This run uses the IHP SG13G2 PDK with a modified .lib file. The gates' delay, capacitance and power values were changed, so the results differ from those of the original IHP SG13G2. The other PDK files (.lef, .gds, wire RC) are unchanged.

### config.mk
export PLATFORM = ihp-sg13g2
export DESIGN_NAME = operand_sequencer
export DESIGN_NICKNAME = d
export VERILOG_FILES = /design/src/rtl/calc_pkg.sv /design/src/rtl/digit_accumulator.sv /design/src/rtl/operand_sequencer.sv
export SDC_FILE = /design/constraint.sdc
export NUM_CORES = 1
export LEC_CHECK = 0
export BUFFER_PORTS_ARGS = -buffer_cell sg13g2_buf_4
export CORE_MARGIN = 20
export CORE_UTILIZATION = 30
export CTS_CLUSTER_DIAMETER = 80
export CTS_CLUSTER_SIZE = 8
export DETAILED_ROUTE_END_ITERATION = 12
export LIB_FILES = /design/modified/sg13g2_stdcell_typ_1p20V_25C.lib
export PLACE_DENSITY = 0.43
export SYNTH_ARGS = -nofsm -noshare
export SYNTH_HDL_FRONTEND = slang
export SYNTH_SLANG_ARGS = --single-unit
### constraint.sdc
create_clock -name clk -period 6.2 [get_ports clk]
set_clock_uncertainty 0.15 [all_clocks]
set_input_delay 0.31 -clock clk [delete_from_list [all_inputs] [get_ports clk]]
set_output_delay 0.31 -clock clk [all_outputs]
set_load 0.02 [all_outputs]
### src/rtl/calc_pkg.sv
// Shared opcodes, FSM state type and default datapath width for the operand sequencer.
package calc_pkg;

  localparam int unsigned DEFAULT_WIDTH = 16;

  // Key / ALU operation codes
  localparam logic [2:0] OP_NONE = 3'b000;
  localparam logic [2:0] OP_SIGN = 3'b001;
  localparam logic [2:0] OP_ADD  = 3'b010;
  localparam logic [2:0] OP_SUB  = 3'b011;
  localparam logic [2:0] OP_MUL  = 3'b100;

  typedef enum logic [2:0] {
    StEnterA,
    StEnterB,
    StIssue,
    StWaitResult,
    StShowResult
  } state_t;

endpackage

### src/rtl/digit_accumulator.sv
// Decimal digit entry step: next_mag = mag*10 + digit, rejected above the magnitude limit.
module digit_accumulator #(
  parameter int unsigned WIDTH   = 16,
  parameter int unsigned MAX_MAG = 32767
) (
  input  logic [WIDTH-1:0] mag_i,
  input  logic [3:0]       digit_i,
  output logic [WIDTH-1:0] next_mag_o,
  output logic             reject_o
);

  // Wide enough that mag*10+9 never wraps, so the limit compare is exact.
  localparam int unsigned SumW = WIDTH + 4;

  logic [SumW-1:0] sum;

  // Combinational multiply-accumulate and limit check
  always_comb begin
    sum        = SumW'(mag_i) * SumW'(10) + SumW'(digit_i);
    reject_o   = (sum > SumW'(MAX_MAG));
    next_mag_o = sum[WIDTH-1:0];
  end

endmodule

### src/rtl/operand_sequencer.sv
// Builds two signed decimal operands from key events, sequences ALU requests and drives the display.
module operand_sequencer
  import calc_pkg::*;
#(
  parameter int unsigned WIDTH   = DEFAULT_WIDTH,
  parameter int unsigned MAX_MAG = 32767
) (
  input  logic             clk,
  input  logic             nRST,
  input  logic             key_valid_i,
  input  logic [3:0]       key_digit_i,
  input  logic [2:0]       key_op_i,
  input  logic             key_eq_i,
  output logic             key_read_o,
  output logic [WIDTH-1:0] alu_a_o,
  output logic [WIDTH-1:0] alu_b_o,
  output logic [2:0]       alu_op_o,
  output logic             alu_start_o,
  input  logic             alu_done_i,
  input  logic [WIDTH-1:0] alu_result_i,
  input  logic             alu_ovf_i,
  output logic [WIDTH-1:0] display_value_o,
  output logic             entry_err_o,
  output logic             calc_err_o
);

  state_t           state_q, state_d;
  logic [WIDTH-1:0] a_mag_q, a_mag_d, b_mag_q, b_mag_d;
  logic             a_neg_q, a_neg_d, b_neg_q, b_neg_d;
  logic             b_digits_q, b_digits_d;
  logic [2:0]       op_q, op_d, pend_op_q, pend_op_d;
  logic             pend_valid_q, pend_valid_d;
  logic             consumed_q, consumed_d;
  logic             key_read_q, key_read_d, entry_err_q, entry_err_d, calc_err_q, calc_err_d;
  logic [WIDTH-1:0] alu_a_q, alu_a_d, alu_b_q, alu_b_d, display_q, display_d;
  logic [2:0]       alu_op_q, alu_op_d;
  logic             alu_start_q, alu_start_d;

  logic             accept, is_digit, is_sign, is_arith;
  logic [WIDTH-1:0] acc_in, acc_next, res_mag;
  logic             acc_reject, res_neg;

  // Sign-magnitude to two's complement; negative zero maps to zero naturally.
  function automatic logic [WIDTH-1:0] sm_val(input logic [WIDTH-1:0] mag, input logic neg);
    return neg ? (~mag + WIDTH'(1)) : mag;
  endfunction

  digit_accumulator #(
    .WIDTH  (WIDTH),
    .MAX_MAG(MAX_MAG)
  ) u_digit_accumulator (
    .mag_i     (acc_in),
    .digit_i   (key_digit_i),
    .next_mag_o(acc_next),
    .reject_o  (acc_reject)
  );

  // Key decode and acceptance; the accumulator works on whichever operand is being entered
  always_comb begin
    accept   = key_valid_i && !consumed_q &&
               (state_q inside {StEnterA, StEnterB, StShowResult});
    is_digit = !key_eq_i && (key_op_i == OP_NONE);
    is_sign  = !key_eq_i && (key_op_i == OP_SIGN);
    is_arith = !key_eq_i && (key_op_i inside {OP_ADD, OP_SUB, OP_MUL});
    acc_in   = (state_q == StEnterB) ? b_mag_q : a_mag_q;
    res_neg  = alu_result_i[WIDTH-1];
    res_mag  = res_neg ? (~alu_result_i + WIDTH'(1)) : alu_result_i;
  end

  // Next-state logic for the FSM, operands, handshakes and display
  always_comb begin
    state_d      = state_q;
    a_mag_d      = a_mag_q;
    a_neg_d      = a_neg_q;
    b_mag_d      = b_mag_q;
    b_neg_d      = b_neg_q;
    b_digits_d   = b_digits_q;
    op_d         = op_q;
    pend_op_d    = pend_op_q;
    pend_valid_d = pend_valid_q;
    calc_err_d   = calc_err_q;
    alu_a_d      = alu_a_q;
    alu_b_d      = alu_b_q;
    alu_op_d     = alu_op_q;
    display_d    = display_q;
    consumed_d   = key_valid_i && (consumed_q || accept);
    key_read_d   = accept;
    entry_err_d  = 1'b0;
    alu_start_d  = 1'b0;

    if (accept) begin
      unique case (state_q)
        StEnterA: begin
          if (is_digit) begin
            calc_err_d = 1'b0;
            if (acc_reject) entry_err_d = 1'b1;
            else            a_mag_d     = acc_next;
          end else if (is_sign) begin
            a_neg_d    = !a_neg_q;
            calc_err_d = 1'b0;
          end else if (is_arith) begin
            op_d       = key_op_i;
            b_mag_d    = '0;
            b_neg_d    = 1'b0;
            b_digits_d = 1'b0;
            state_d    = StEnterB;
          end
        end
        StEnterB: begin
          if (is_digit) begin
            calc_err_d = 1'b0;
            b_digits_d = 1'b1;
            if (acc_reject) entry_err_d = 1'b1;
            else            b_mag_d     = acc_next;
          end else if (is_sign) begin
            b_neg_d    = !b_neg_q;
            calc_err_d = 1'b0;
          end else if (is_arith) begin
            if (b_digits_q) begin
              // Chained operator: compute the pending pair first, then continue with it
              pend_op_d    = key_op_i;
              pend_valid_d = 1'b1;
              state_d      = StIssue;
            end else begin
              op_d = key_op_i;
            end
          end else if (key_eq_i) begin
            if (!b_digits_q) begin
              b_mag_d = a_mag_q;
              b_neg_d = a_neg_q;
            end
            state_d = StIssue;
          end
        end
        StShowResult: begin
          if (is_digit) begin
            a_mag_d    = WIDTH'(key_digit_i);
            a_neg_d    = 1'b0;
            calc_err_d = 1'b0;
            state_d    = StEnterA;
          end else if (is_sign) begin
            a_neg_d    = !a_neg_q;
            calc_err_d = 1'b0;
          end else if (is_arith) begin
            op_d       = key_op_i;
            b_mag_d    = '0;
            b_neg_d    = 1'b0;
            b_digits_d = 1'b0;
            state_d    = StEnterB;
          end else if (key_eq_i) begin
            state_d = StIssue;
          end
        end
        default: ;
      endcase
    end

    if (state_q == StIssue) state_d = StWaitResult;

    if ((state_q == StWaitResult) && alu_done_i) begin
      a_mag_d    = res_mag;
      a_neg_d    = res_neg;
      calc_err_d = calc_err_q || alu_ovf_i;
      if (pend_valid_q) begin
        op_d         = pend_op_q;
        pend_valid_d = 1'b0;
        b_mag_d      = '0;
        b_neg_d      = 1'b0;
        b_digits_d   = 1'b0;
        state_d      = StEnterB;
      end else begin
        state_d = StShowResult;
      end
    end

    // Operands are captured on entry to ISSUE and stay put until the next request
    if ((state_d == StIssue) && (state_q != StIssue)) begin
      alu_a_d     = sm_val(a_mag_d, a_neg_d);
      alu_b_d     = sm_val(b_mag_d, b_neg_d);
      alu_op_d    = op_d;
      alu_start_d = 1'b1;
    end

    unique case (state_d)
      StEnterA, StShowResult: display_d = sm_val(a_mag_d, a_neg_d);
      StEnterB: display_d = b_digits_d ? sm_val(b_mag_d, b_neg_d) : sm_val(a_mag_d, a_neg_d);
      default:  display_d = display_q;
    endcase
  end

  // State and output registers
  always_ff @(posedge clk or negedge nRST) begin
    if (!nRST) begin
      state_q      <= StEnterA;
      a_mag_q      <= '0;
      a_neg_q      <= 1'b0;
      b_mag_q      <= '0;
      b_neg_q      <= 1'b0;
      b_digits_q   <= 1'b0;
      op_q         <= OP_ADD;
      pend_op_q    <= OP_NONE;
      pend_valid_q <= 1'b0;
      consumed_q   <= 1'b0;
      key_read_q   <= 1'b0;
      entry_err_q  <= 1'b0;
      calc_err_q   <= 1'b0;
      alu_a_q      <= '0;
      alu_b_q      <= '0;
      alu_op_q     <= OP_NONE;
      alu_start_q  <= 1'b0;
      display_q    <= '0;
    end else begin
      state_q      <= state_d;
      a_mag_q      <= a_mag_d;
      a_neg_q      <= a_neg_d;
      b_mag_q      <= b_mag_d;
      b_neg_q      <= b_neg_d;
      b_digits_q   <= b_digits_d;
      op_q         <= op_d;
      pend_op_q    <= pend_op_d;
      pend_valid_q <= pend_valid_d;
      consumed_q   <= consumed_d;
      key_read_q   <= key_read_d;
      entry_err_q  <= entry_err_d;
      calc_err_q   <= calc_err_d;
      alu_a_q      <= alu_a_d;
      alu_b_q      <= alu_b_d;
      alu_op_q     <= alu_op_d;
      alu_start_q  <= alu_start_d;
      display_q    <= display_d;
    end
  end

  assign key_read_o      = key_read_q;
  assign entry_err_o     = entry_err_q;
  assign calc_err_o      = calc_err_q;
  assign alu_a_o         = alu_a_q;
  assign alu_b_o         = alu_b_q;
  assign alu_op_o        = alu_op_q;
  assign alu_start_o     = alu_start_q;
  assign display_value_o = display_q;

endmodule

### ihp-sg13g2_excerpts/config.mk
# Some lines of ihp-sg13g2/config.mk
# The design's config.mk overrides what is set with ?=.
export DONT_USE_CELLS += \
sg13g2_lgcp_1 \
sg13g2_sighold \
sg13g2_slgcp_1 \
sg13g2_dfrbp_2
export MIN_ROUTING_LAYER    ?= Metal2
export MAX_ROUTING_LAYER    ?= Metal5
### ihp-sg13g2_excerpts/tech.lef
# Some lines of ihp-sg13g2/lef/sg13g2_tech.lef
LAYER Metal2
  TYPE ROUTING ;
  DIRECTION VERTICAL ;
  PITCH 0.48 ;
  WIDTH 0.20 ;
END Metal2
LAYER Metal3
  TYPE ROUTING ;
  DIRECTION HORIZONTAL ;
  PITCH 0.42 ;
  WIDTH 0.20 ;
END Metal3
LAYER Metal4
  TYPE ROUTING ;
  DIRECTION VERTICAL ;
  PITCH 0.48 ;
  WIDTH 0.20 ;
END Metal4
LAYER Metal5
  TYPE ROUTING ;
  DIRECTION HORIZONTAL ;
  PITCH 0.42 ;
  WIDTH 0.20 ;
END Metal5
# Some lines of ihp-sg13g2/lef/sg13g2_stdcell.lef
SITE CoreSite
  CLASS CORE ;
  SIZE 0.48 BY 3.78 ;
END CoreSite
### ihp-sg13g2_excerpts/setRC.tcl
# Some lines of ihp-sg13g2/setRC.tcl
# kohm/um and pF/um, for estimates until the routed wires are extracted.
set_layer_rc -layer Metal2 -resistance 2.53519E-03 -capacitance 1.69121E-04
set_layer_rc -layer Metal3 -resistance 1.54329E-03 -capacitance 1.82832E-04
set_layer_rc -layer Metal4 -resistance 6.31424E-04 -capacitance 1.66454E-04
set_layer_rc -layer Metal5 -resistance 6.84051E-04 -capacitance 8.57431E-05
set_wire_rc -signal -resistance 2.07259E-03 -capacitance 1.73072E-04
set_wire_rc -clock -resistance 2.48603E-03 -capacitance 1.44812E-04
### ihp-sg13g2_excerpts/modified/cells.lib
/* modified .lib (not the original values) */
/* An excerpt, not the whole library; the values are the modified ones that the flow read. It holds,
   for a selection of cell families, the type with the most total area after synthesis of run 1. It
   also covers part of the worst setup path after synthesis of run 1. Delay tables are given for
   some arcs of that path, cut to the rows and columns near its slews and loads. Where several
   tables fit an arc's edges, the slowest sets its delay; tables that set no delay on this path are
   left out. Further tables are examples, with their first few index points only. Other cells,
   attributes and tables are omitted. */
/* /design/modified/sg13g2_stdcell_typ_1p20V_25C.lib (modified) */
library (sg13g2_stdcell_typ_1p20V_25C) {
  delay_model : table_lookup;
  capacitive_load_unit (1,pf);
  leakage_power_unit : "1pW";
  time_unit : "1ns";
  voltage_unit : "1V";
  nom_voltage : 1.2;
  power_lut_template (POWER_7x7ds1) {
    variable_1 : input_transition_time;
    variable_2 : total_output_net_capacitance;
  }
  lu_table_template (TIMING_DELAY_7x7ds1) {
    variable_1 : input_net_transition;
    variable_2 : total_output_net_capacitance;
  }
  power_lut_template (passive_POWER_7x1ds1) {
    variable_1 : input_transition_time;
  }
  cell (sg13g2_a21oi_1) {
    area : 9.072;
    cell_leakage_power : 51.5147;
    pin (Y) {
      direction : "output";
      function : "!((A1*A2)+B1)";
      timing () {
        related_pin : "A2";
        timing_sense : negative_unate;
        timing_type : combinational;
        cell_fall (TIMING_DELAY_7x7ds1) {
          index_1 ("0.174, 0.3294");
          index_2 ("0.001, 0.0234");
          values ( \
            "0.162792, 0.370103", \
            "0.209659, 0.465037" \
          );
        }
      }
    }
    pin (A1) {
      direction : "input";
      capacitance : 0.00295364;
    }
    pin (A2) {
      direction : "input";
      capacitance : 0.0029885;
    }
    pin (B1) {
      direction : "input";
      capacitance : 0.00282072;
    }
  }
  cell (sg13g2_and2_1) {
    area : 9.072;
    pin (X) {
      direction : "output";
      function : "(A*B)";
      timing () {
        related_pin : "B";
        timing_sense : positive_unate;
        timing_type : combinational;
        cell_fall (TIMING_DELAY_7x7ds1) {
          index_1 ("0.0966, 0.174, 0.3294");
          index_2 ("0.001, 0.0234");
          values ( \
            "0.147996, 0.235626", \
            "0.18371, 0.273389", \
            "0.234402, 0.329367" \
          );
        }
      }
    }
    pin (A) {
      direction : "input";
      capacitance : 0.00213575;
    }
    pin (B) {
      direction : "input";
      capacitance : 0.00213034;
    }
  }
  cell (sg13g2_and4_1) {
    area : 14.5152;
    cell_leakage_power : 116.97;
    pin (X) {
      direction : "output";
      function : "(A*B*C*D)";
    }
    pin (A) {
      direction : "input";
      capacitance : 0.00199061;
    }
    pin (B) {
      direction : "input";
      capacitance : 0.00209646;
    }
    pin (C) {
      direction : "input";
      capacitance : 0.0020926;
    }
    pin (D) {
      direction : "input";
      capacitance : 0.00209929;
    }
  }
  cell (sg13g2_buf_1) {
    area : 7.2576;
    cell_leakage_power : 105.904;
    pin (X) {
      direction : "output";
      function : "A";
      internal_power () {
        related_pin : "A";
        rise_power (POWER_7x7ds1) {
          index_1 ("0.0186, 0.0966");
          index_2 ("0.001, 0.0234");
          values ( \
            "0.00525727, 0.00563447", \
            "0.00500761, 0.00531678" \
          );
        }
      }
    }
    pin (A) {
      direction : "input";
      capacitance : 0.00158437;
    }
  }
  cell (sg13g2_buf_8) {
    area : 23.5872;
    pin (X) {
      direction : "output";
      function : "A";
      timing () {
        related_pin : "A";
        timing_sense : positive_unate;
        timing_type : combinational;
        cell_fall (TIMING_DELAY_7x7ds1) {
          index_1 ("0.0186, 0.0966");
          index_2 ("0.001, 0.1872");
          values ( \
            "0.0605192, 0.123441", \
            "0.0961901, 0.160273" \
          );
        }
      }
    }
    pin (A) {
      direction : "input";
      capacitance : 0.00599605;
    }
  }
  cell (sg13g2_dfrbpq_1) {
    area : 48.9888;
    cell_leakage_power : 367.572;
    pin (Q) {
      direction : "output";
      function : "IQ";
      timing () {
        related_pin : "CLK";
        timing_sense : non_unate;
        timing_type : rising_edge;
        cell_fall (TIMING_DELAY_7x7ds1) {
          index_1 ("0.0186, 0.0966, 0.174");
          index_2 ("0.001, 0.0234");
          values ( \
            "0.191313, 0.259306", \
            "0.237949, 0.306098", \
            "0.269299, 0.337413" \
          );
        }
      }
    }
    pin (CLK) {
      direction : "input";
      capacitance : 0.00276968;
      internal_power () {
        rise_power (passive_POWER_7x1ds1) {
          index_1 ("0.0186, 0.0966, 0.174");
          values ( \
            "0.0111573, 0.0107671, 0.0107938" \
          );
        }
      }
    }
    pin (D) {
      direction : "input";
      capacitance : 0.00141962;
    }
    pin (RESET_B) {
      direction : "input";
      capacitance : 0.00508666;
    }
    ff (IQ,IQN) {
      clear : "RESET_B'";
      clocked_on : "CLK";
      next_state : "D";
    }
  }
  cell (sg13g2_inv_1) {
    area : 5.4432;
    cell_leakage_power : 28.3514;
    pin (Y) {
      direction : "output";
      function : "!(A)";
      timing () {
        related_pin : "A";
        timing_sense : negative_unate;
        timing_type : combinational;
        cell_rise (TIMING_DELAY_7x7ds1) {
          index_1 ("0.0186, 0.0966");
          index_2 ("0.001, 0.0234, 0.039");
          values ( \
            "0.0306414, 0.126496, 0.190924", \
            "0.0593518, 0.189795, 0.25679" \
          );
        }
      }
    }
    pin (A) {
      direction : "input";
      capacitance : 0.0026954;
    }
  }
  cell (sg13g2_mux2_1) {
    area : 18.144;
    cell_leakage_power : 105.926;
    pin (X) {
      direction : "output";
      function : "(!S*A0)+(S*A1)";
      timing () {
        related_pin : "S";
        timing_sense : negative_unate;
        timing_type : combinational;
        when : "(A0 * !A1)";
        cell_fall (TIMING_DELAY_7x7ds1) {
          index_1 ("0.0966, 0.174, 0.3294, 0.6408");
          index_2 ("0.001, 0.0234, 0.039");
          values ( \
            "0.294106, 0.406975, 0.468961", \
            "0.330485, 0.443152, 0.505392", \
            "0.382667, 0.495495, 0.557564", \
            "0.458993, 0.571862, 0.634094" \
          );
        }
      }
    }
    pin (A0) {
      direction : "input";
      capacitance : 0.00264152;
    }
    pin (A1) {
      direction : "input";
      capacitance : 0.00274038;
    }
    pin (S) {
      direction : "input";
      capacitance : 0.00479779;
    }
  }
  cell (sg13g2_nand2_1) {
    area : 7.2576;
    cell_leakage_power : 46.31;
    pin (Y) {
      direction : "output";
      function : "!(A*B)";
    }
    pin (A) {
      direction : "input";
      capacitance : 0.00245304;
    }
    pin (B) {
      direction : "input";
      capacitance : 0.0025314;
    }
  }
  cell (sg13g2_nand4_1) {
    area : 10.8864;
    pin (Y) {
      direction : "output";
      function : "!(A*B*C*D)";
      timing () {
        related_pin : "D";
        timing_sense : negative_unate;
        timing_type : combinational;
        cell_fall (TIMING_DELAY_7x7ds1) {
          index_1 ("0.0186, 0.0966, 0.174");
          index_2 ("0.001, 0.0234, 0.039");
          values ( \
            "0.102036, 0.320895, 0.47163", \
            "0.133817, 0.356682, 0.507861", \
            "0.155595, 0.385526, 0.537367" \
          );
        }
      }
    }
    pin (A) {
      direction : "input";
      capacitance : 0.00244038;
    }
    pin (B) {
      direction : "input";
      capacitance : 0.00255879;
    }
    pin (C) {
      direction : "input";
      capacitance : 0.00257471;
    }
    pin (D) {
      direction : "input";
      capacitance : 0.00254944;
    }
  }
  cell (sg13g2_nor2_1) {
    area : 7.2576;
    cell_leakage_power : 66.3388;
    pin (Y) {
      direction : "output";
      function : "!(A+B)";
    }
    pin (A) {
      direction : "input";
      capacitance : 0.00255417;
    }
    pin (B) {
      direction : "input";
      capacitance : 0.00245201;
    }
  }
  cell (sg13g2_nor2b_1) {
    area : 9.072;
    pin (Y) {
      direction : "output";
      function : "!(A+!B_N)";
      timing () {
        related_pin : "B_N";
        timing_sense : positive_unate;
        timing_type : combinational;
        cell_fall (TIMING_DELAY_7x7ds1) {
          index_1 ("0.0186, 0.0966");
          index_2 ("0.001, 0.0234");
          values ( \
            "0.0901609, 0.172766", \
            "0.141255, 0.225667" \
          );
        }
      }
    }
    pin (A) {
      direction : "input";
      capacitance : 0.00245572;
    }
    pin (B_N) {
      direction : "input";
      capacitance : 0.00190338;
    }
  }
  cell (sg13g2_o21ai_1) {
    area : 9.072;
    cell_leakage_power : 86.1152;
    pin (Y) {
      direction : "output";
      function : "!((A1+A2)*B1)";
      timing () {
        related_pin : "A1";
        timing_sense : negative_unate;
        timing_type : combinational;
        cell_fall (TIMING_DELAY_7x7ds1) {
          index_1 ("0.174, 0.3294");
          index_2 ("0.001, 0.0234, 0.039");
          values ( \
            "0.114155, 0.261998, 0.348047", \
            "0.141567, 0.323277, 0.419038" \
          );
        }
      }
      internal_power () {
        related_pin : "B1";
        rise_power (POWER_7x7ds1) {
          index_1 ("0.0186, 0.0966, 0.174");
          index_2 ("0.001, 0.0234, 0.039");
          values ( \
            "0.00136365, 0.00177718, 0.00177104", \
            "0.00124016, 0.00158713, 0.0016185", \
            "0.00135955, 0.00147065, 0.00158044" \
          );
        }
      }
    }
    pin (A1) {
      direction : "input";
      capacitance : 0.00249495;
    }
    pin (A2) {
      direction : "input";
      capacitance : 0.00247204;
    }
    pin (B1) {
      direction : "input";
      capacitance : 0.00237513;
    }
  }
  cell (sg13g2_or2_1) {
    area : 9.072;
    cell_leakage_power : 64.3412;
    pin (X) {
      direction : "output";
      function : "(A+B)";
      timing () {
        related_pin : "A";
        timing_sense : positive_unate;
        timing_type : combinational;
        cell_rise (TIMING_DELAY_7x7ds1) {
          index_1 ("0.0186, 0.0966");
          index_2 ("0.001, 0.0234");
          values ( \
            "0.0738404, 0.160267", \
            "0.122525, 0.209637" \
          );
        }
      }
    }
    pin (A) {
      direction : "input";
      capacitance : 0.00175281;
    }
    pin (B) {
      direction : "input";
      capacitance : 0.00163096;
    }
  }
  cell (sg13g2_xnor2_1) {
    area : 14.5152;
    cell_leakage_power : 124.651;
    pin (Y) {
      direction : "output";
      function : "!(A^B)";
      timing () {
        related_pin : "A";
        timing_sense : non_unate;
        timing_type : combinational;
        cell_rise (TIMING_DELAY_7x7ds1) {
          index_1 ("0.0186, 0.0966");
          index_2 ("0.001, 0.0234, 0.039");
          values ( \
            "0.0565719, 0.193872, 0.287401", \
            "0.0852153, 0.227326, 0.321234" \
          );
        }
      }
    }
    pin (A) {
      direction : "input";
      capacitance : 0.00567801;
    }
    pin (B) {
      direction : "input";
      capacitance : 0.00513919;
    }
  }
}
The following results are with the modified .lib, not the original.
# The excerpt's cells in the synthesized netlist of run 1
[synth_cell_usage]
columns = ["cell_type", "n", "total_area_um2"]
rows = [
  ["dfrbpq_1", 101, 4947.9],
  ["o21ai_1", 164, 1487.8],
  ["buf_1", 143, 1037.8],
  ["a21oi_1", 105, 952.6],
  ["nand2_1", 129, 936.2],
  ["mux2_1", 46, 834.6],
  ["xnor2_1", 56, 812.9],
  ["nor2_1", 106, 769.3],
  ["inv_1", 61, 332.0],
  ["and4_1", 18, 261.3],
  ["nand4_1", 23, 250.4],
  ["and2_1", 24, 217.7],
  ["nor2b_1", 24, 217.7],
  ["or2_1", 22, 199.6],
  ["buf_8", 6, 141.5],
  ["types not in the excerpt (19)", 334, 3867.3],
  ["all cells", 1362, 17266.6],
]

# Cell delays on the worst setup path before layout of run 1
# OpenSTA, ideal clock, no wires.
[synth_launch]
kind = "register to register"
launch_clk_at_ns = 0.0000
[synth_path_arcs]
columns = ["cell_type", "pins", "edge_in_out", "input_slew_ns", "load_pF", "arc_delay_ns", "t_out_ns"]
rows = [
  ["dfrbpq_1", "CLK -> Q", "rise -> fall", 0.0000, 0.0059, 0.1950, 0.1950],
  ["buf_8", "A -> X", "fall -> fall", 0.0354, 0.0207, 0.0749, 0.2699],
  ["nor2b_1", "B_N -> Y", "fall -> fall", 0.0230, 0.0029, 0.1000, 0.3700],
  ["a221oi_1", "B2 -> Y", "fall -> rise", 0.0361, 0.0106, 0.3557, 0.7257],
  ["a21oi_2", "A2 -> Y", "rise -> fall", 0.3573, 0.0058, 0.2323, 0.9580],
  ["a221oi_1", "A2 -> Y", "fall -> rise", 0.1375, 0.0070, 0.3810, 1.3390],
  ["o21ai_1", "A1 -> Y", "rise -> fall", 0.2840, 0.0101, 0.2036, 1.5425],
  ["a221oi_1", "A2 -> Y", "fall -> rise", 0.1380, 0.0048, 0.3454, 1.8880],
  ["nor4_2", "A -> Y", "rise -> fall", 0.2509, 0.0108, 0.1808, 2.0688],
  ["and3_1", "B -> X", "fall -> fall", 0.1221, 0.0059, 0.1876, 2.2564],
  ["buf_8", "A -> X", "fall -> fall", 0.0497, 0.0279, 0.0839, 2.3404],
  ["a21oi_1", "A2 -> Y", "fall -> rise", 0.0259, 0.0168, 0.2683, 2.6087],
  ["mux2_1", "S -> X", "rise -> fall", 0.2985, 0.0058, 0.3965, 3.0052],
  ["a221oi_1", "B1 -> Y", "fall -> rise", 0.0760, 0.0051, 0.2704, 3.2756],
  ["and2_1", "A -> X", "rise -> rise", 0.2401, 0.0016, 0.2040, 3.4796],
  ["buf_1", "A -> X", "rise -> rise", 0.0448, 0.0178, 0.1059, 3.5856],
  ["nand4_1", "D -> Y", "rise -> fall", 0.0787, 0.0050, 0.1660, 3.7516],
  ["and2_1", "B -> X", "fall -> fall", 0.1843, 0.0080, 0.2154, 3.9670],
  ["a221oi_1", "A1 -> Y", "fall -> rise", 0.0610, 0.0030, 0.2501, 4.2170],
  ["a21oi_1", "A2 -> Y", "rise -> fall", 0.1962, 0.0014, 0.1736, 4.3906],
]
[synth_path_end]
t_arrival_ns = 4.3906
t_required_ns = 5.8499
path_slack_ns = 1.4593

The following results are with the modified .lib, not the original.
==> qor.yml, run 1 <==
synthesis:
  synth_area_per_cell_sq_um: 12.7
  synth_flop_cell: "dfrbpq_1"
  synth.cell_area_sq_um: 17300
  synth-seq-cells: 101
  ys_seq_area_frac: 0.287
  synth_area_leaders: "dfrbpq_1 29%, o21ai_1 8.6%, buf_1 6.0%"
  netlist_instances: 1362
  synth.distinct_cells: 34
  yosys_warnings: 1
  syn-num-nets: 1391
  yosysTopAreaCell: "dfrbpq_1"
  synth.top_cell.area_share: 0.287
power:
  p_sw_frac: 0.433
  worst_ir_drop_vdd_v: 0.00531
  p_int_mw: 2.54
  p_leak_nw: 1510
  combPwrFrac: 0.566
  power_density_nw_per_um2: 232
  seq_power_share: 0.311
  power_frac_clock: 0.123
  p_sw_mw: 1.94
clock_network:
  cts-buffers-inserted: 17
  clock_latency_ns: 0.25
  path_clk_slew_ns: 0.03
  htree_num_levels: 4
  tritoncts: "built"
  postCtsHoldBufs: 0
  clkSinkCount: 101
  clockBufferDepth: 2
  cts-root-buf: "buf_8"
global_route:
  grt_start_max_net_pins: 17
  grt_pass1_vias: 10500
  grt-ovfl-total: 0
  track_usage: 0.0927
  grt_pass1_wl_um: 81100
  antenna_found_initial: 0
route:
  drt-total-wl_um: 55300
  num_vias: 10300
  drt-metal2-wl_um: 27100
  drt_iter0_markers: 686
  wl_metal4_um: 2270
  wl_metal3_um: 25900
  detail-route-antenna-nets: 0
  drc: 0
  dr.pass1.iters: 5
  dr.max_layer_used: "Metal5"
  via_per_inst: 6.89
  wire_per_inst_um: 36.9
cells_and_area:
  final_cell_mix: "169 x buf_1, 164 x o21ai_1, 128 x nand2_1, 105 x a21oi_1, 104 x nor2_1"
  fin_area_sq_um: 19400
  layout_commonest_cell: "buf_1"
  drive_gt1_frac: 0.0847
  nFillCells: 3830
  fin_nets: 1519
  n_antenna_cell: 0
  finalNonFillerCells: 1499
  syn_to_final_growth_pct: 12.1
outcome:
  violations: "fanout limit"
  outcome: "complete, but fails checks"
setup_path:
  endpoint_kind: "flip-flop"
  crit_arrival_ns: 5.54
  crit_fanout: 8
  critPathMostFrequentCell: "buf_1"
  path_class: "reg -> reg"
  cp_slowest_cell: "mux2_1"
  crit_chain: "nor2_2 -> nand2_2 -> buf_1 -> buf_1 -> buf_1 -> mux2_1 -> xor2_1 -> nor2b_1 -> mux2_1 -> nor3_1 -> and3_1 -> buf_1 -> a21o_2 -> a221oi_1 -> or3_1 -> a221oi_1 -> buf_1 -> nand3_1 -> a21oi_1 -> a221oi_1 -> a21oi_1"
  worst_setup_path_start_kind: "flip-flop"
  cp.required_ns: 6.09
  max_stage_delay_ns: 0.37
timing:
  final.setup.tns_ns: 0
  hold_viol: 0
  drv_fanout: 1
  maxSlewViolCount: 0
  relSlewSlack: 0.730
  finalCritPeriodShare: 0.912
  min_period_ns: 5.65
  max_freq_ghz: 0.177
  rsz0062_at_grt: "no"
  hold_ws_ns: 0.0965
  setup_viol: 0
  worst_slew_pin_slew_ns: 0.678
placement:
  placed_area_sq_um: 18400
  place_hpwl_um: 46200
  dp_cells: 1455
  port_buffers: 83
  gp_congestion: 0.514
floorplan:
  tap_cells: 0
  num_rows: 62
  core_sq_um: 56100
  die_w_um: 280
  top_level_ports: 84
  die-area_sq_um: 78400
  initial_core_util: 0.308
  die_y_um: 280
job:
  maxCapViolations: 0
min_path:
  worstHoldPathType: "in -> async"
## final timing paths
| path | start | endpoint | slack [ns] | cells after the start |
|---|---|---|---|---|
| hold / removal | nRST | alu_start_o | 0.1 | 1 |
| hold reg to reg | alu_b_o[3] | alu_b_o[3] | 0.20 | 2 |
| min in group clk | key_valid_i | consumed_q | 0.10 | 3 |
| max in group asynchronous | nRST | b_mag_q[4] | 4.43 | 6 |
| setup reg to reg | state_q[1] | display_value_o[10] | 0.55 | 21 |
| setup / recovery | state_q[1] | display_value_o[10] | 0.55 | 21 |
## repair_timing
action | 4_1_cts | 5_1_grt
resized for setup | 0 | 6
endpoints found under the setup margin | 0 | 35
setup buffers | 0 | 16
## synth_stat cells (12+ instances only)
master      n
xor2_1     32
nand4_1    23
and4_1     18
nor3_1     45
nor2_1    106
and3_1     14
a21oi_1   105
nand3_1    45
a22oi_1    27
or3_1      12
a221oi_1   43
nor4_1     21
nand2_1   129
a21o_1     35
or2_1      22
dfrbpq_1  101
xnor2_1    56
o21ai_1   164
and2_1     24
mux2_1     46
nor2b_1    24
buf_1     143
inv_1      61
nand2b_1   40
## stage by stage
step | total power [mW] | util | setup slack, ns
final | 4.48 | 0.345 | 0.545
after global placement | 3.88 | 0.328 | 0.209
after floorplan | 2.95 | - | 1.46
after detailed placement | 3.86 | 0.328 | 0.0876
after CTS | 4.43 | 0.342 | 0.0609
after global routing | 4.80 | 0.345 | 0.0428
## sequential cells by signal, indices dropped and copies added (netlist names)
| name | flops |
|---|---|
| alu_b_o | 16 |
| state_q | 3 |
| b_neg_q | 1 |
| op_q | 3 |
| pend_valid_q | 1 |
| pend_op_q | 3 |
| calc_err_o | 1 |
| a_mag_q | 16 |
| display_value_o | 16 |
| entry_err_o | 1 |
| b_mag_q | 16 |
| alu_op_o | 3 |
| alu_start_o | 1 |
| alu_a_o | 16 |
| a_neg_q | 1 |
| key_read_o | 1 |
| consumed_q | 1 |
| b_digits_q | 1 |
## cell type report
cell class / count / area (sq um) / area share
inverters: 63 / 354 / 0.0183
clock inverters: 11 / 59.9 / 0.00309
repair buffers: 264 / 2540 / 0.131
clock buffers: 17 / 749 / 0.0387
multi-input cells: 1043 / 10700 / 0.553
flip-flops and latches: 101 / 4950 / 0.256
## power groups by stage
stage	Clock (mW)	Combinational, mW	Sequential (mW)
final	0.550	2.54	1.39
after global routing	0.582	2.80	1.42
after CTS	0.560	2.47	1.40
after detailed placement	0	2.46	1.41
after global placement	0	2.47	1.40
after floorplan	0	1.58	1.37
## critical path, delay by kind of cell (launching register included)
| family | cells | cell delay (ns) |
|---|---|---|
| AND/OR/NAND/NOR | 7 | 1.63 |
| AO/OA/AOI/OAI | 6 | 1.78 |
| XOR/XNOR | 1 | 0.20 |
| flip-flops | 1 | 0.23 |
| multiplexers | 2 | 0.58 |
| buffers and inverters | 5 | 0.85 |
## cell families after synthesis
| family | after synthesis | synth area share |
|---|---|---|
| buffers and inverters | 218 | 0.0944 |
| flip-flops | 101 | 0.287 |
| XOR/XNOR | 88 | 0.0740 |
| AND/OR/NAND/NOR | 533 | 0.275 |
| multiplexers | 46 | 0.0483 |
| AO/OA/AOI/OAI | 376 | 0.222 |
## layer usage
| metal | vias up | GRT usage |
|---|---|---|
| Metal4 | 6 | 0.00132 |
| Metal1 | 5066 | - |
| Metal2 | 4922 | 0.218 |
| Metal3 | 327 | 0.157 |
| Metal5 | - | 0 |
No activity file was read; power rests on OpenSTA's default activity.
==> inputs of run 2 (changes only) <==
--- a/config.mk
+++ b/config.mk
@@ -12,7 +12,6 @@
 export CTS_CLUSTER_SIZE = 8
 export DETAILED_ROUTE_END_ITERATION = 12
 export LIB_FILES = /design/modified/sg13g2_stdcell_typ_1p20V_25C.lib
-export PLACE_DENSITY = 0.43
 export SYNTH_ARGS = -nofsm -noshare
 export SYNTH_HDL_FRONTEND = slang
 export SYNTH_SLANG_ARGS = --single-unit
The following results are with the modified .lib, not the original.
==> run 2 against run 1 <==
- the flow still finishes with violations (fanout limit)
- setup slack got worse by 0.15 ns
- critical path depth fell by 3
- worst hold slack improved by 0.0073 ns
- sequential share of layout area rose by 0.28 points
- critical endpoint unchanged
- critical path type unchanged
- power fell by 2.9%
- clock-buffer cell count did not move
- highest routed layer unchanged
- global-route usage fell by 1.1 points
- via count rose by 2.4%
- maximum frequency fell by 2.7%
==> qor.yml, run 2 (synthesis results as in run 1) <==
timing:
  relSlewSlack: 0.728  # -0.00138
  hold_ws_ns: 0.104  # +0.00727 ns
  drv_fanout: 1  # unchanged
  final.setup.tns_ns: 0  # unchanged
  worst_slew_pin_slew_ns: 0.681  # +0.00347 ns
  maxSlewViolCount: 0  # unchanged
  finalCritPeriodShare: 0.937  # +0.0249
  max_freq_ghz: 0.172  # -2.7%
  hold_viol: 0  # unchanged
  fin_ws_ns: 0.391  # -0.155 ns
  rsz0062_at_grt: "no"
  min_period_ns: 5.81  # +0.155 ns
  setup_viol: 0  # unchanged
placement:
  placed_area_sq_um: 18300  # -0.51%
  gp_congestion: 0.562  # +9.5%
  port_buffers: 83  # unchanged
  place_hpwl_um: 40700  # -12%
  pre_cts_ws_ns: 0.435  # +0.348 ns
setup_path:
  timing.rr.start: "b_mag_q[4]"
  critPathMostFrequentCell: "a221oi_1"
  max_stage_delay_ns: 0.52  # +0.15 ns
  regToRegSetupSlack_ns: 0.39  # -0.15 ns
  cp_slowest_cell: "a221oi_1"
  regToRegEndpoint: "display_value_o[10]"
  endpoint_kind: "flip-flop"
  worst_setup_path_start_kind: "flip-flop"
  crit_arrival_ns: 5.68  # +0.14 ns
  crit_chain: "inv_4 -> a221oi_1 -> a21oi_2 -> a221oi_1 -> buf_2 -> o21ai_1 -> a221oi_1 -> nor4_2 -> and3_1 -> buf_1 -> a21o_1 -> a221oi_1 -> nor2_2 -> nor3_2 -> nand4_1 -> and2_1 -> a221oi_1 -> a21oi_1"
  reg2reg_depth: 18  # -14%
  cp.required_ns: 6.07  # -0.02 ns
  path_class: "reg -> reg"
  crit_fanout: 8  # unchanged
cells_and_area:
  fin_area_sq_um: 19100  # -1.1%
  fin_util: 0.341  # -0.00372
  drive_gt1_frac: 0.0767  # -0.00806
  final_cell_mix: "164 x o21ai_1, 153 x buf_1, 129 x nand2_1, 106 x nor2_1, 104 x a21oi_1"
  syn_to_final_growth_pct: 10.9
  layout_commonest_cell: "o21ai_1"
  n_antenna_cell: 0  # unchanged
  fin_nets: 1494  # -1.6%
clock_network:
  clockBufferDepth: 2  # unchanged
  cts-root-buf: "buf_8"
  clkSinkCount: 101  # unchanged
  cts-buffers-inserted: 17  # unchanged
  htree_num_levels: 4  # unchanged
  tritoncts: "built"
  path_clk_slew_ns: 0.03  # about the same
  clock_latency_ns: 0.25  # about the same
  postCtsHoldBufs: 0  # unchanged
outcome:
  violations: "fanout limit"
  outcome: "complete, but fails checks"
min_path:
  holdCritStartpoint: "key_valid_i"
  hold_end: "consumed_q"
  worst_hold_path.num_cells: 3
  worstHoldPathType: "in -> reg"
floorplan:
  top_level_ports: 84  # unchanged
  die_y_um: 280  # unchanged
  tap_cells: 0  # unchanged
  num_rows: 62  # unchanged
  die_w_um: 280  # unchanged
  initial_core_util: 0.308  # unchanged
  die-area_sq_um: 78400  # unchanged
  core_sq_um: 56100  # unchanged
job:
  maxCapViolations: 0  # unchanged
power:
  worst_ir_drop_vdd_v: 0.00377  # -29%
  power_density_nw_per_um2: 227  # -1.8%
  p_leak_nw: 1530  # +1.1%
global_route:
  grt_pass1_wl_um: 73400  # -9.5%
  antenna_found_initial: 0  # unchanged
  track_usage: 0.0815  # -0.0112
  grt_pass1_vias: 10200  # -3.2%
  grt-ovfl-total: 0  # unchanged
  grt_start_max_net_pins: 17  # unchanged
route:
  drt_iter0_markers: 759  # +11%
  detail-route-antenna-nets: 0  # unchanged
  drt-metal2-wl_um: 22900  # -15%
  num_vias: 10600  # +2.4%
  wl_metal3_um: 21900  # -15%
  drt-total-wl_um: 49200  # -11%
  wire_per_inst_um: 33.4  # -9.6%
  drc: 0  # unchanged
  dr.pass1.iters: 5  # unchanged
  wl_metal4_um: 4150  # +83%
  via_per_inst: 7.17  # +4.1%
[run 2: cell types whose count changed in the layout (fill, tap and decap cells not counted), sizes merged]
cell  change
buf      -25
[run 2: how the worst max path moves through the flow]
stage / from / to / slack (ns) / cells past startpoint
final: b_mag_q[4] / display_value_o[10] / 0.39 / 18
after floorplan: b_mag_q[5] / display_value_o[10] / 1.46 / 19
after detailed placement: a_mag_q[0] / display_value_o[15] / 0.44 / 19
after global routing: state_q[1] / display_value_o[10] / 0.01 / 21
after global placement: a_mag_q[0] / display_value_o[10] / 0.46 / 17
after CTS: a_mag_q[0] / display_value_o[10] / 0.39 / 17
[run 2: report_power, final]
part           internal [mW]  total [mW]  switching, mW
Combinational          0.901        2.43           1.53
Sequential              1.24        1.39          0.144
Clock                  0.358       0.542          0.182
[run 2: final cells by class]
type / count / area, sq um
Clock inverter: 11 / 59.9
Inverter: 63 / 354
Clock buffer: 17 / 749
Sequential cell: 101 / 4950
Multi-Input combinational cell: 1043 / 10700
Fill cell: 3744 / 37000
Timing Repair Buffer: 239 / 2340
[run 2: metrics by stage]
stage	std cells	power, mW
finish	1474	4.36
global placement	1443	3.72
detailed placement	1443	3.74
CTS	1471	4.30
global route	1474	4.62
floorplan	1362	2.95
[run 2: worst max-delay path: cells and delay by family, from the launching register on]
| family | cells | cell delay [ns] |
|---|---|---|
| AND/OR/NAND/NOR | 6 | 1.56 |
| flip-flops | 1 | 0.35 |
| AO/OA/AOI/OAI | 9 | 3.09 |
| buffers and inverters | 3 | 0.43 |
[run 2: routing by layer]
layer / vias up / part of all wire / track usage
Metal1: 5009 / - / -
Metal2: 4966 / 0.47 / 0.195
Metal3: 569 / 0.45 / 0.131
Metal4: 23 / 0.084 / 0.00628
Metal5: - / 0.0048 / 0.000619
[run 2: what timing repair did]
action / CTS / global route
endpoints found under the setup margin: 0 / 11
gates resized for setup: 0 / 1
setup buffers: 0 / 3
==> inputs of run 3 (changes only) <==
--- a/config.mk
+++ b/config.mk
@@ -14,4 +14,5 @@
 export LIB_FILES = /design/modified/sg13g2_stdcell_typ_1p20V_25C.lib
 export SYNTH_ARGS = -nofsm -noshare
 export SYNTH_HDL_FRONTEND = slang
+export SYNTH_HIERARCHICAL = 1
 export SYNTH_SLANG_ARGS = --single-unit
==> constraint.sdc (replaced) <==
create_clock -name clk -period 6.3 [get_ports clk]
set_clock_uncertainty 0.15 [all_clocks]
set_input_delay 0.315 -clock clk [delete_from_list [all_inputs] [get_ports clk]]
set_output_delay 0.315 -clock clk [all_outputs]
set_load 0.02 [all_outputs]
The following results are with the modified .lib, not the original.
==> run 3 against run 2 <==
- sequential power barely moved
- clock-buffer cell count did not move
- maximum frequency fell by 0.86%
- wire length fell by 23%
- critical path depth rose by 7
- largest power group unchanged
- critical endpoint is now display_value_o[13]
- via count fell by 21%
- utilization rose by 0.95 points
- global-route usage fell by 1.1 points
- sequential share of layout area rose by 3.1 points
- the flow still finishes with violations (fanout limit)
- clock power fell by 2%
- register-to-register slack improved by 0.05 ns
- synthesized cell count fell by 21%
==> qor.yml, run 3 <==
global_route:
  grt_start_max_net_pins: 17  # unchanged
  grt_pass1_vias: 8271  # -19%
  track_usage: 0.0710  # -0.0105
  grt_pass1_wl_um: 57800  # -21%
  grt-ovfl-total: 0  # unchanged
  antenna_found_initial: 0  # unchanged
floorplan:
  num_rows: 58  # -6.5%
  top_level_ports: 84  # unchanged
  initial_core_util: 0.306  # -0.00166
  die-area_sq_um: 69300  # -12%
  core_sq_um: 48800  # -13%
  tap_cells: 0  # unchanged
  die_y_um: 263  # -6.0%
  die_w_um: 263  # -6.0%
synthesis:
  yosysMostFrequentCell: "dfrbpq_1"
  synth-compound-area-share: 0.195  # -0.0271
  synth.cell_area_sq_um: 14900  # -13%
  synthSimpleGateAreaFrac: 0.257  # -0.0180
  synth_area_leaders: "dfrbpq_1 33%, mux2_1 6.9%, o21ai_1 5.8%"
  synth.top_cell.area_share: 0.331  # +0.0447
  synth_flop_cell: "dfrbpq_1"
  netlist_instances: 1071  # -21%
  yosysTopAreaCell: "dfrbpq_1"
  synth.distinct_cells: 38  # +12%
  synth_area_per_cell_sq_um: 13.9  # +10%
  synth-seq-cells: 101  # unchanged
  synth_common_cells: "101 x dfrbpq_1, 95 x o21ai_1, 92 x nor2_1"
  synthXorXnorAreaFrac: 0.0632  # -0.0108
  ys_seq_area_frac: 0.331  # +0.0447
  yosys_warnings: 4  # +3
  syn-num-nets: 1100  # -21%
  synthMuxAreaShare: 0.0692  # +0.0209
  synth_comb_area_leader: "simple AND/OR/NAND/NOR gates"
timing:
  final.setup.tns_ns: 0  # unchanged
  min_period_ns: 5.86  # +0.0501 ns
  finalCritPeriodShare: 0.930  # -0.00691
  relSlewSlack: 0.546  # -0.182
  hold_viol: 0  # unchanged
  setup_viol: 0  # unchanged
  drv_fanout: 1  # unchanged
  maxSlewViolCount: 0  # unchanged
  worst_slew_pin_slew_ns: 1.14  # +0.457 ns
  max_freq_ghz: 0.171  # -0.86%
setup_path:
  cp-endpoint: "display_value_o[13]"
  path_class: "reg -> reg"
  regToRegSetupSlack_ns: 0.44  # +0.05 ns
  cp.buffers_inverters: 4  # +1
  path_depth: 25  # +7
  regToRegEndpoint: "display_value_o[13]"
  startpoint: "state_q[1]"
  cp.required_ns: 6.15  # +0.08 ns
  reg2reg_depth: 25  # +7
  max_stage_delay_ns: 0.50  # -0.02 ns
  worst_setup_path_start_kind: "flip-flop"
  crit_arrival_ns: 5.71  # +0.03 ns
  critPathMostFrequentCell: "buf_1"
  crit_family: "compound AO/OA/AOI/OAI gates"
  crit_fanout: 8  # unchanged
  cp_slowest_cell: "a221oi_1"
  timing.rr.start: "state_q[1]"
  endpoint_kind: "flip-flop"
outcome:
  outcome: "complete, but fails checks"
  violations: "fanout limit"
clock_network:
  postCtsHoldBufs: 0  # unchanged
  cts-root-buf: "buf_8"
  clockBufferDepth: 2  # unchanged
  tritoncts: "built"
  htree_num_levels: 4  # unchanged
  clock_latency_ns: 0.24  # about the same
  cts-buffers-inserted: 17  # unchanged
  clkSinkCount: 101  # unchanged
  path_clk_slew_ns: 0.03  # about the same
power:
  p_leak_nw: 1320  # -14%
  power_density_nw_per_um2: 245  # +7.6%
  p_sw_mw: 1.65  # -11%
  p_int_mw: 2.53  # +1.3%
  worst_ir_drop_vdd_v: 0.00446  # +18%
  combPwrFrac: 0.549  # -0.008
  power_frac_clock: 0.126  # +0.002
  p_sw_frac: 0.395  # -0.0307
  seq_power_share: 0.325  # +0.007
cells_and_area:
  nFillCells: 3207  # -14%
  syn_to_final_growth_pct: 14.6
  fin_nets: 1241  # -17%
  n_antenna_cell: 0  # unchanged
  drive_gt1_frac: 0.120  # +0.0429
  layout_commonest_cell: "buf_1"
  final_cell_mix: "138 x buf_1, 101 x dfrbpq_1, 95 x o21ai_1, 90 x nor2_1, 86 x a21oi_1"
  finalNonFillerCells: 1221  # -17%
placement:
  gp_congestion: 0.501  # -11%
  place_hpwl_um: 31300  # -23%
  dp_cells: 1178  # -18%
  port_buffers: 83  # unchanged
route:
  wire_per_inst_um: 30.9  # -7.4%
  detail-route-antenna-nets: 0  # unchanged
  drt_iter0_markers: 531  # -30%
  drt-total-wl_um: 37700  # -23%
  dr.pass1.iters: 4  # -1
  drc: 0  # unchanged
  num_vias: 8332  # -21%
  via_per_inst: 6.82  # -4.8%
min_path:
  worstHoldPathType: "in -> reg"
job:
  maxCapViolations: 0  # unchanged
## run 3: changes by cell type in the layout (fill, tap and decap cells not counted), moves of 10 or more
cell | before | now
nand2_1 | 129 | 80
nor2b_1 | 24 | 14
nor2_1 | 106 | 90
buf_1 | 153 | 138
a21oi_1 | 104 | 86
mux2_1 | 46 | 56
nand3_1 | 45 | 25
xnor2_1 | 56 | 38
nor3_1 | 45 | 22
nand2b_1 | 40 | 18
o21ai_1 | 164 | 95
inv_1 | 72 | 58
## run 3: cell families after synthesis
family | after synthesis
compound gates | 280
buf+inv | 161
mux | 57
flops | 101
xor+xnor | 65
simple gates | 407
## run 3: per-stage QoR
step           instance area (sq um)  power [mW]  utilization  hold WS [ns]  setup WS (ns)
3_5_place_dp                   16100        3.59        0.331         0.199          0.185
4_1_cts                        17000        4.13        0.347         0.103          0.135
3_3_place_gp                   16100        3.57        0.331         0.195          0.298
2_1_floorplan                  14900        2.90            -         0.176          0.686
6_report                       17100        4.19        0.351         0.114          0.441
5_1_grt                        17100        4.47        0.351         0.105       -0.00707
## run 3: worst min path at each step
stage,from,cells past startpoint,to,slack [ns]
after global routing,key_valid_i,3,consumed_q,0.11
after detailed placement,display_value_o[1],2,display_value_o[1],0.20
after global placement,alu_a_o[10],2,alu_a_o[10],0.19
final,key_valid_i,3,consumed_q,0.11
after floorplan,pend_op_q[2],2,pend_op_q[2],0.18
after CTS,key_valid_i,3,consumed_q,0.10
## run 3: repair_timing
item / 4_1_cts / 5_1_grt
setup buffers: 0 / 15
endpoints found under the setup margin: 0 / 38
resized for setup: 0 / 11
endpoints found under the hold margin: 0 / 0
## run 3: area by class of cell
type                       count  area [sq um]  area share
clock buffer                  17           749      0.0438
timing repair buffer         232          2310       0.135
sequential                   101          4950       0.289
inverter                      51           285      0.0166
clock inverter                11          59.9     0.00350
multi-input combinational    809          8770       0.512
## run 3: worst reg2reg max path, delay by kind of cell, from the launching register on
kind | cells | stage delay (ns)
xor+xnor | 2 | 0.36
flops | 1 | 0.23
buf+inv | 4 | 0.59
compound gates | 9 | 2.43
mux | 1 | 0.36
simple gates | 9 | 1.52
## run 3: power by group through the flow
stage | clock, mW | combinational (mW) | sequential [mW]
after floorplan | 0 | 1.51 | 1.40
after global placement | 0 | 2.20 | 1.37
after detailed placement | 0 | 2.22 | 1.37
after CTS | 0.533 | 2.23 | 1.36
after global routing | 0.557 | 2.54 | 1.38
final | 0.529 | 2.30 | 1.36
## run 3: per-layer routing
| layer | wire length, um | GRT usage | up-vias |
|---|---|---|---|
| Metal5 | 12 | 0 | - |
| Metal4 | 1700 | 0.00182 | 2 |
| Metal3 | 16700 | 0.113 | 265 |
| Metal2 | 19300 | 0.176 | 3927 |
| Metal1 | - | - | 4138 |
